==> config.mk <==
export PLATFORM = asap7
export DESIGN_NAME = alu_ror_serial_flat
export DESIGN_NICKNAME = d
export VERILOG_FILES = /design/src/rtl/alu_pkg.sv /design/src/rtl/alu_ror_serial_if.sv /design/src/rtl/alu_ror1_step.sv /design/src/rtl/alu_ror_serial.sv /design/src/flat_wrapper.sv
export SDC_FILE = /design/constraint.sdc
export NUM_CORES = 1
export LEC_CHECK = 0
export BUFFER_PORTS_ARGS = -buffer_cell BUFx2_ASAP7_75t_R
export CAP_MARGIN = 20
export CORE_MARGIN = 1
export CORE_UTILIZATION = 30
export CORNER = BC
export DETAILED_ROUTE_END_ITERATION = 10
export SYNTH_ARGS = -nofsm -noshare
export SYNTH_HDL_FRONTEND = slang
export SYNTH_SLANG_ARGS = --single-unit
==> constraint.sdc <==
# times in ps, capacitances in fF
create_clock -name clk -period 255 [get_ports clk]
set_input_delay 25.5 -clock clk [delete_from_list [all_inputs] [get_ports clk]]
set_output_delay 25.5 -clock clk [all_outputs]
set_load 3 [all_outputs]
==> src/rtl/alu_pkg.sv <==
// rtl/alu_pkg.sv - shared ALU widths and rotate-right FSM state encoding
package alu_pkg;

   localparam int ALU_WIDTH = 4;
   localparam int ROT_CNT_W = 2;

   typedef enum logic [1:0] {
      ROR_IDLE  = 2'd0,
      ROR_SHIFT = 2'd1,
      ROR_DONE  = 2'd2
   } ror_state_t;

endpackage

==> src/rtl/alu_ror_serial_if.sv <==
// rtl/alu_ror_serial_if.sv - start/busy/done handshake bundle for the serial rotate-right unit
interface alu_ror_serial_if
   import alu_pkg::*;
#(
   parameter int WIDTH = ALU_WIDTH
) ();

   logic             start;
   logic [WIDTH-1:0] A;
   logic [WIDTH-1:0] B;
   logic [WIDTH-1:0] R;
   logic             busy;
   logic             done;
   logic             carry;

   modport master (output start, A, B, input R, busy, done, carry);
   modport slave  (input start, A, B, output R, busy, done, carry);

endinterface

==> src/rtl/alu_ror1_step.sv <==
// rtl/alu_ror1_step.sv - combinational single-position rotate-right with rotated-out bit
module alu_ror1_step #(
   parameter int WIDTH = 4
) (
   input  logic [WIDTH-1:0] d,
   output logic [WIDTH-1:0] q,
   output logic             carry
);

   assign q     = {d[0], d[WIDTH-1:1]};
   assign carry = d[0];

endmodule

==> src/rtl/alu_ror_serial.sv <==
// rtl/alu_ror_serial.sv - multi-cycle rotate-right, one bit position per clock
module alu_ror_serial
   import alu_pkg::*;
#(
   parameter int WIDTH = ALU_WIDTH,
   parameter int CNT_W = ROT_CNT_W
) (
   input  logic             clk,
   input  logic             rst_n,
   alu_ror_serial_if.slave  bus
);

   ror_state_t       state;
   ror_state_t       state_nxt;
   logic [WIDTH-1:0] acc;
   logic [CNT_W-1:0] cnt;
   logic             carry_q;
   logic [CNT_W-1:0] amt_in;
   logic [WIDTH-1:0] step_q;
   logic             step_carry;
   logic             unused_b_hi;

   // Only the low CNT_W bits of B select the rotate amount.
   assign amt_in      = bus.B[CNT_W-1:0];
   assign unused_b_hi = ^bus.B[WIDTH-1:CNT_W];

   alu_ror1_step #(.WIDTH(WIDTH)) u_step (
      .d     (acc),
      .q     (step_q),
      .carry (step_carry)
   );

   always_ff @(posedge clk or negedge rst_n) begin
      if (!rst_n) begin
         state <= ROR_IDLE;
      end else begin
         state <= state_nxt;
      end
   end

   always_comb begin
      state_nxt = state;
      case (state)
         ROR_IDLE: begin
            if (bus.start) begin
               state_nxt = (amt_in == '0) ? ROR_DONE : ROR_SHIFT;
            end
         end
         ROR_SHIFT: begin
            if (cnt == CNT_W'(1)) begin
               state_nxt = ROR_DONE;
            end
         end
         ROR_DONE: state_nxt = ROR_IDLE;
         default:  state_nxt = ROR_IDLE;
      endcase
   end

   always_ff @(posedge clk or negedge rst_n) begin
      if (!rst_n) begin
         acc     <= '0;
         cnt     <= '0;
         carry_q <= 1'b0;
      end else begin
         case (state)
            ROR_IDLE: begin
               if (bus.start) begin
                  acc     <= bus.A;
                  cnt     <= amt_in;
                  carry_q <= 1'b0;
               end
            end
            ROR_SHIFT: begin
               acc     <= step_q;
               carry_q <= step_carry;
               cnt     <= cnt - CNT_W'(1);
            end
            default: ;
         endcase
      end
   end

   // Outputs decode only registered state, so no path from start/A/B.
   assign bus.R     = acc;
   assign bus.busy  = (state != ROR_IDLE);
   assign bus.done  = (state == ROR_DONE);
   assign bus.carry = carry_q;

endmodule

==> src/flat_wrapper.sv <==
// flat-port wrapper written by rule: the top's interface ports become plain ports
module alu_ror_serial_flat import alu_pkg::*;
#(
   parameter int WIDTH = ALU_WIDTH,
   parameter int CNT_W = ROT_CNT_W
)
  (clk, rst_n, bus_start, bus_A, bus_B, bus_R, bus_busy, bus_done, bus_carry);
  alu_ror_serial_if #(.WIDTH(WIDTH)) bus_i ();
  input  logic clk;
  input  logic rst_n;
  input wire logic [$bits(bus_i.start)-1:0] bus_start;
  input wire logic [$bits(bus_i.A)-1:0] bus_A;
  input wire logic [$bits(bus_i.B)-1:0] bus_B;
  output wire logic [$bits(bus_i.R)-1:0] bus_R;
  output wire logic [$bits(bus_i.busy)-1:0] bus_busy;
  output wire logic [$bits(bus_i.done)-1:0] bus_done;
  output wire logic [$bits(bus_i.carry)-1:0] bus_carry;
  assign bus_i.start = bus_start;
  assign bus_i.A = bus_A;
  assign bus_i.B = bus_B;
  assign bus_R = bus_i.R;
  assign bus_busy = bus_i.busy;
  assign bus_done = bus_i.done;
  assign bus_carry = bus_i.carry;
  alu_ror_serial #(.WIDTH(WIDTH), .CNT_W(CNT_W)) u_core (.clk(clk), .rst_n(rst_n), .bus(bus_i));
endmodule
==> summary.md, run 1 <==
| Metric | Value |
|---|---|
| Setup TNS | 0 ps |
| Largest cells by area after synthesis | DFFASRHQNx1 (42%), OA21x2 (9.9%), AO221x2 (5.9%), AND3x1 (5.3%), INVx1 (5.3%) |
| Area Growth Syn to Fin | 31.3% |
| Cell Rows | 19 |
| CTS tree | done |
| CP Class | reg -> out |
| Power, Total | 343 µW |
| Clock Skew | 1.64 ps |
| Via Count | 648 |
| Synthesized instance count | 61 |
| # H-tree levels | 1 |
| Area leader, netlist | DFFASRHQNx1 |
| Fin worst setup slack | 83.8 ps |
| CP arrival | 146 ps |
| GP Congestion | 0.458 |
| Largest net degree at the start of global routing | 14 |
| Max IR drop VDD | 10.6 mV |
| Detailed Route WL | 160 µm |
| Slew @ Worst Pin | 73.6 ps |
| RSZ-0062 raised after global routing | no |
| Worst-path fanout max | 13 |
| 1st-iter DRT viols | 30 |
| CTS sink cnt | 9 |
| Cell Pwr Density | 31800 mW/mm² |
| Syn_area_per_cell | 0.135 µm² |
| Max transition margin | 77.0% |
| Max_cap viols | 0 |
| Worst-Skew Late Latency | 29 ps |
| Hold WC Path Type | in -> async |
| Initial Util | 30.9% |
| Number of global-route vias before repair | 618 |
| Fillers | 165 |
| CTS root buf | BUFx2 |
| Ant. Diodes | 0 |
| Most frequent cells in the layout | BUFx2 (20), INVx1 (10), DFFASRHQNx1 (9), TIEHIx1 (9), OA21x2 (8) |
| WL/cell | 1.29 µm |
| Seq cells post-synth | 9 |
| Remaining antenna violation count | 0 |
| Postcts setup bufs | 0 |
| Grt ovf | 0 |
| Outcome | complete, no violations |
| Final Setup Violations | 0 |
| DP HPWL | 122 µm |
| Top cell type's share of synthesized area | 41.6% |
| Unique masters post-synth | 18 |
| Core area | 26.6 µm² |
| CP required | 230 ps |
| Design Area, Final | 10.8 µm² |
| Dpl ws | 95.6 ps |
| CTS buffer count | 3 |
| Final nets | 98 |
| Sequential fraction of the synthesis area | 41.6% |
| Layout cell share with drive strength beyond 1 | 44.2% |
| Most common cell after layout, fill and taps aside | BUFx2 |
| Drc violations | 0 |
| Worst Setup End Kind | output pin |
| Die Height | 7.23 µm |
| Multi-input gate area | 3.88 µm² |
| PortBufs | 15 |
| CTS Buffer Depth | 2 |
| Startpoint Class | register |
| Reg area | 3.41 µm² |
| Period utilization | 67.1% |
| Io pins | 18 |
| Via/cell ratio | 5.23 |
| Leakage | 0.00459 µW |
| Ys Warns | 1 |
| Drt pass-1 iters | 3 |
| First-pass GRT wire length | 262 µm |
| Fin crit period | 171 ps |
| Maximum clock frequency | 5840 MHz |
| Die ar. | 52.3 µm² |
| Clock transition at path regs | 14 ps |
| Synth Cell Area | 8.21 µm² |
| DP Area | 10.4 µm² |
| Final Max Tran Viols | 0 |
| Final Hold Fails | 0 |
| Die width | 7.23 µm |
| GRT Total Usage | 4.09% |
[state kept, by name, summed over array words and instances, names as in the netlist]
signal,count
u_core.cnt,2
u_core.bus.R,4
u_core.bus.carry,1
u_core.state,2
[area by class of cell]
type,instances,area share [%]
clock buffers,4,2.71
inverters,10,4.06
multi-input cells,37,36.0
flip-flops and latches,9,31.7
well taps,38,10.3
tie cells,9,3.65
repair buffers,17,11.6
[metrics by stage]
stage	utilization, %	hold slack, ps	instances
finish	40.5	5.49	124
global route	40.5	5.61	124
CTS	40.5	6.21	124
detailed placement	39.1	30.4	119
global placement	39.1	30.3	119
floorplan	-	8.60	69
[routing by layer]
layer,wire (µm),GRT usage (%),share of wire [%],up-vias
M1,-,-,-,252
M4,14,2.68,8.8,10
M3,79,7.64,49,31
M7,0,0,0,-
M5,8,1.66,5.0,0
M2,58,8.29,36,355
M6,0,0,0,0
[Yosys cell counts, drive strengths merged]
| library cell | n |
|---|---|
| AND4 | 1 |
| INV | 10 |
| NAND2 | 3 |
| OA21 | 8 |
| AND3 | 5 |
| AO32 | 1 |
| OA211 | 1 |
| TIEHI | 1 |
| AO21 | 3 |
| NOR2 | 5 |
| AND2 | 3 |
| DFFASRHQN | 9 |
| OA22 | 1 |
| BUF | 4 |
| AO221 | 5 |
| OA33 | 1 |
[critical path: stages, from the launching register on]
cell and delay, ps:
DFFASRHQNx1 70, AND2x2 29, BUFx2 17
[power breakdown]
part	leakage (µW)	total [µW]	internal [µW]	switching (µW)
combinational	0.00340	188	97.8	90.2
sequential	0.00102	115	87.6	27.1
clock	0.000174	39.9	20.7	19.2
total	0.00459	343	206	137
[logic make-up after synthesis]
group / synth area share [%]
flops: 41.6
buf+inv: 10.7
other cells: 0.533
simple gates: 18.3
compound gates: 29.0
[path summary, 6_finish.rpt]
path                             startpoint                to  slack [ps]  depth (start not counted)
max reg2reg                 u_core.state[0]   u_core.bus.R[1]          93                          3
min in group clk                   bus_B[1]   u_core.state[1]          15                          3
min                                   rst_n   u_core.bus.R[1]           5                          2
min reg2reg                u_core.bus.carry  u_core.bus.carry          47                          2
max                         u_core.state[0]          bus_done          84                          2
max in group asynchronous             rst_n  u_core.bus.carry         238                          2
[repair_timing]
action / 4_1_cts / 5_1_grt
gates resized for setup: 0 / 0
hold endpoints to repair: 9 / 0
hold buffers: 1 / 0
No activity file was read; power rests on OpenSTA's default activity.
==> run 2: changes to the inputs <==
Clock period 255 ps to 150 ps, I/O delays scaled along.
==> summary.md, run 2 (synthesized netlist as in run 1, its figures left out) <==
| Metric | Value |
|---|---|
| Finished Core Util | 41.6% (+1.1 points) |
| M3 wire len | 84 µm (+6.3%) |
| Drt pass-1 iters | 3 (unchanged) |
| Ant. Diodes | 0 (unchanged) |
| # H-tree levels | 1 (unchanged) |
| Worst-Skew Late Latency | 29 ps (about the same) |
| Detailed Route WL | 168 µm (+5.0%) |
| CTS Buffer Depth | 2 (unchanged) |
| CTS tree | done |
| GP Congestion | 0.461 (+0.81%) |
| Max reg flops | 4 (unchanged) |
| Outcome | complete, no violations |
| Max_cap viols | 0 (unchanged) |
| CP cell instances | BUFx4f, AND2x2, BUFx2 |
| CP required | 135 ps (-95 ps) |
| Io pins | 18 (unchanged) |
| Grt ovf | 0 (unchanged) |
| Drc violations | 0 (unchanged) |
| CTS sink cnt | 9 (unchanged) |
| Cell Rows | 19 (unchanged) |
| Die ar. | 52.3 µm² (unchanged) |
| Die width | 7.23 µm (unchanged) |
| M4 Routed Length | 16 µm (+14%) |
| Area Growth Syn to Fin | 34.8% |
| Final Setup Violations | 0 (unchanged) |
| Final Hold Fails | 0 (unchanged) |
| FF-to-FF path depth | 4 (+1) |
| CP Class | reg -> out |
| Fin crit period | 146 ps |
| Setup TNS | 0 ps (unchanged) |
| Clock transition at path regs | 14 ps (about the same) |
| Leakage | 0.00486 µW (+6.0%) |
| Cell Pwr Density | 54200 mW/mm² (+71%) |
| Most frequent cells in the layout | BUFx2 (21), INVx1 (9), DFFASRHQNx1 (9), TIEHIx1 (9), OA21x2 (8) |
| Startpoint Class | register |
| Clock Skew | 1.75 ps (+0.109 ps) |
| DP HPWL | 132 µm (+8.6%) |
| Reg2Reg Setup Slack | 15 ps (-78 ps) |
| Worst hold path startpoint | bus_B[1] |
| Hold WS | 4.02 ps (-1.47 ps) |
| Hold path depth | 3 |
| P_sw | 238 µW (+74%) |
| CP arrival | 131 ps (-15 ps) |
| Core area | 26.6 µm² (unchanged) |
| Dpl ws | 19.1 ps (-76.5 ps) |
| CTS buffer count | 3 (unchanged) |
| PortBufs | 15 (unchanged) |
| Fin worst setup slack | 4.35 ps (-79.5 ps) |
| Max IR drop VDD | 18.3 mV (+72%) |
| WL/cell | 1.32 µm (+2.5%) |
| Reg-to-reg critical path startpoint | u_core.state[1] |
| First-pass GRT wire length | 277 µm (+5.7%) |
| Max transition margin | 87.5% (+10 points) |
| Layout cell share with drive strength beyond 1 | 47.2% (+3.0 points) |
| GRT Total Usage | 4.39% (+0.30 points) |
| 1st-iter DRT viols | 26 (-13%) |
| Initial Util | 30.9% (unchanged) |
| Remaining antenna violation count | 0 (unchanged) |
| Final Max Tran Viols | 0 (unchanged) |
| Worst path slowest cell | DFFASRHQNx1 |
| Via/cell ratio | 5.25 (+0.50%) |
| Slew @ Worst Pin | 40.1 ps (-33.5 ps) |
| Via Count | 667 (+2.9%) |
| Worst hold endpoint | u_core.state[1] |
| Largest net degree at the start of global routing | 14 (unchanged) |
| Die Height | 7.23 µm (unchanged) |
| Sequential fraction of design power | 30.4% (-3.1 points) |
| Worst-path fanout max | 12 (-1) |
| Top sig layer | M5 |
| Most common cell after layout, fill and taps aside | BUFx2 |
| Period utilization | 97.1% |
| Sw Ratio | 39.6% (-0.25 points) |
| Combinational power share | 58.3% (+3.4 points) |
| Worst Setup End Kind | output pin |
| CTS root buf | BUFx2 |
| FF-to-FF End | u_core.cnt[1] |
| Hold WC Path Type | in -> reg |
| Maximum clock frequency | 6870 MHz |
| Clock power frac | 11.3% (-0.3 points) |
| Final nets | 101 (+3.1%) |
| Internal | 363 µW (+76%) |
| Max incr delay on CP | 45 ps (-26 ps) |
| RSZ-0062 raised after global routing | no |
| DRT M2 WL | 57 µm (-1.7%) |
| Number of global-route vias before repair | 683 (+11%) |
| Postcts setup bufs | 0 (unchanged) |
-- run 2: cell types whose count changed in the layout (fill, tap and decap cells not counted) --
cell,delta
BUFx3,+1
INVx1,-1
BUFx2,+1
BUFx4f,+1
INVx2,+1
-- run 2: what timing repair did --
item	CTS	global route
endpoints found under the setup margin	1	1
hold buffers	2	0
cloned	0	0
gates resized for setup	1	1
endpoints found under the hold margin	9	0
-- run 2: worst max-delay path: cells and delay by family, from the launching register on --
kind / cells / cell delay [ps]
flops: 1 / 45
buf+inv: 2 / 38
simple gates: 1 / 18
-- run 2: power groups by stage --
stage	clock network, µW	registers (µW)	logic, µW
after global placement	0	182	347
after global routing	73.5	184	366
after detailed placement	0	182	350
after CTS	69.2	182	351
final	68.1	182	350
after floorplan	0	182	283
-- run 2: final cells by class --
type / count / area [µm²]
Tie cell: 9 / 0.394
Tap cell: 38 / 1.11
Sequential cell: 9 / 3.41
Multi-Input combinational cell: 37 / 3.88
Timing Repair Buffer: 20 / 1.53
Fill cell: 152 / 15.5
Clock buffer: 4 / 0.292
Inverter: 10 / 0.452
-- run 2: worst max path at each step --
stage,start,endpoint,slack [ps],cells past startpoint
final,u_core.state[0],bus_done,4,3
after global routing,u_core.state[0],bus_done,0.2,3
after CTS,u_core.state[0],bus_done,4,3
after detailed placement,u_core.state[1],u_core.cnt[1],19,4
after global placement,u_core.state[1],u_core.cnt[1],20,4
after floorplan,u_core.state[1],u_core.cnt[1],19,4
-- run 2: per-layer routing --
layer | up-vias | global-route usage (%)
M7 | - | 0
M1 | 258 | -
M3 | 39 | 9.25
M5 | 0 | 2.41
M6 | 0 | 0
M4 | 13 | 2.03
M2 | 357 | 7.85
-- run 2: through the flow --
stage               cells  total power, µW  area, µm²
floorplan              69              465       8.56
global placement      121              529       10.6
detailed placement    121              532       10.6
CTS                   127              602       11.0
global route          127              624       11.1
finish                127              600       11.1
==> run 3: changes to the inputs <==
Clock period 150 ps to 170 ps, I/O delays scaled along.
==> summary.md, run 3 (synthesized netlist as in run 1, its figures left out) <==
| Metric | Value |
|---|---|
| Outcome | complete, no violations |
| First-pass GRT wire length | 278 µm (+0.36%) |
| Largest net degree at the start of global routing | 14 (unchanged) |
| Core area | 26.6 µm² (unchanged) |
| WL/cell | 1.36 µm (+2.6%) |
| Clock transition at path regs | 13 ps (about the same) |
| Die ar. | 52.3 µm² (unchanged) |
| Worst Setup End Kind | output pin |
| Dpl ws | 38.7 ps (+19.7 ps) |
| Final nets | 100 (-0.99%) |
| Hold WC Path Type | in -> reg |
| Ant. Diodes | 0 (unchanged) |
| CTS buffer count | 3 (unchanged) |
| Maximum clock frequency | 6710 MHz |
| Die width | 7.23 µm (unchanged) |
| Final Hold Fails | 0 (unchanged) |
| Clock Skew | 1.48 ps (-0.270 ps) |
| Worst Path Buf+Inv | 2 (unchanged) |
| Combinational power share | 58.2% (about the same) |
| Period utilization | 87.7% |
| Layout cell share with drive strength beyond 1 | 45.5% (-1.7 points) |
| CP required | 153 ps (+18 ps) |
| RSZ-0062 raised after global routing | no |
| Fin worst setup slack | 20.9 ps (+16.5 ps) |
| Grt ovf | 0 (unchanged) |
| CP Class | reg -> out |
| Max IR drop VDD | 13.7 mV (-25%) |
| # resized after CTS | 0 (-1) |
| # H-tree levels | 1 (unchanged) |
| Clock power frac | 11.4% (about the same) |
| Sequential fraction of design power | 30.4% (about the same) |
| Setup TNS | 0 ps (unchanged) |
| GRT Total Usage | 4.37% (-0.027 points) |
| Sw Ratio | 39.8% (+0.18 points) |
| Internal | 314 µW (-14%) |
| Max incr delay on CP | 43 ps (-2 ps) |
| CTS Buffer Depth | 2 (unchanged) |
| Die Height | 7.23 µm (unchanged) |
| Worst path slowest cell | DFFASRHQNx1 |
| CTS sink cnt | 9 (unchanged) |
| Detailed Route WL | 171 µm (+1.8%) |
| CP top delay family | flip-flops |
| CTS root buf | BUFx2 |
| Number of global-route vias before repair | 634 (-7.2%) |
| Startpoint Class | register |
| Leakage | 0.00471 µW (-3.2%) |
| Via/cell ratio | 5.17 (-1.5%) |
| Slew @ Worst Pin | 41.0 ps (+0.858 ps) |
| Final Max Tran Viols | 0 (unchanged) |
| Via Count | 652 (-2.2%) |
| Cell Rows | 19 (unchanged) |
| Worst-path fanout max | 8 (-4) |
| Max transition margin | 87.2% (-0.27 points) |
| Max_cap viols | 0 (unchanged) |
| Remaining antenna violation count | 0 (unchanged) |
| DP HPWL | 132 µm (about the same) |
| Io pins | 18 (unchanged) |
| Worst-Skew Late Latency | 28 ps (about the same) |
| Max reg flops | 4 (unchanged) |
| CP cell instances | INVx1, AND2x2, BUFx2 |
| CTS tree | done |
| PortBufs | 15 (unchanged) |
| GP Congestion | 0.467 (+1.3%) |
| CP arrival | 132 ps (about the same) |
| Drc violations | 0 (unchanged) |
| Most frequent cells in the layout | BUFx2 (21), INVx1 (10), DFFASRHQNx1 (9), TIEHIx1 (9), OA21x2 (8) |
| Drt pass-1 iters | 3 (unchanged) |
| Area Growth Syn to Fin | 33.2% |
| Most common cell after layout, fill and taps aside | BUFx2 |
| Initial Util | 30.9% (unchanged) |
| Final Setup Violations | 0 (unchanged) |
| 1st-iter DRT viols | 29 (+12%) |
| Cell Pwr Density | 47600 mW/mm² (-12%) |
| Fin crit period | 149 ps |
| P_sw | 207 µW (-13%) |
## run 3: changes by cell type in the layout (fill, tap and decap cells not counted)
cell | before | now
BUFx4f | 1 | 0
INVx2 | 1 | 0
INVx1 | 9 | 10
## run 3: layout make-up
class	instances	area [µm²]
clock buffers	4	0.292
tie cells	9	0.394
flip-flops and latches	9	3.41
multi-input cells	37	3.88
fillers	151	15.7
repair buffers	19	1.41
inverters	10	0.437
well taps	38	1.11
## run 3: final timing paths
kind / start / end / slack, ps / cells after the start
worst min register to register: u_core.bus.carry / u_core.bus.carry / 47 / 2
worst max register to register: u_core.state[1] / u_core.cnt[1] / 38 / 4
worst min-delay path: bus_B[1] / u_core.state[1] / 6 / 3
max in group asynchronous: rst_n / u_core.state[1] / 150 / 3
worst max-delay path: u_core.state[1] / bus_done / 21 / 3
min in group asynchronous: rst_n / u_core.bus.R[1] / 8 / 3
## run 3: metrics by stage
stage	cell area [µm²]	cells	util, %	hold WS [ps]	power (µW)
finish	10.9	126	41.1	6.08	521
global route	10.9	126	41.1	5.04	542
CTS	10.9	126	41.1	5.72	526
detailed placement	10.5	120	39.5	21.7	465
global placement	10.5	120	39.5	21.9	461
floorplan	8.56	69	-	0.0965	410
## run 3: routing by layer
metal / global-route usage [%] / vias up / wire length [µm]
M7: 0 / - / 0
M6: 0 / 0 / 0
M5: 1.91 / 0 / 6
M4: 2.19 / 10 / 13
M3: 8.57 / 26 / 87
M2: 8.83 / 360 / 64
M1: - / 256 / -
## run 3: power groups by stage
stage	Combinational (µW)	Clock [µW]	Sequential, µW
after floorplan	249	0	161
after global placement	301	0	159
after detailed placement	305	0	160
after CTS	306	61.1	158
after global routing	317	64.5	160
final	303	59.5	158
## run 3: what timing repair did
action,in CTS,in global routing
endpoints found under the hold margin,9,0
hold buffers,2,0
setup buffers,0,0
## run 3: worst min-delay path, stage by stage
cell	delay, ps
BUFx2	11
OA33x2	13
NOR2x1	6
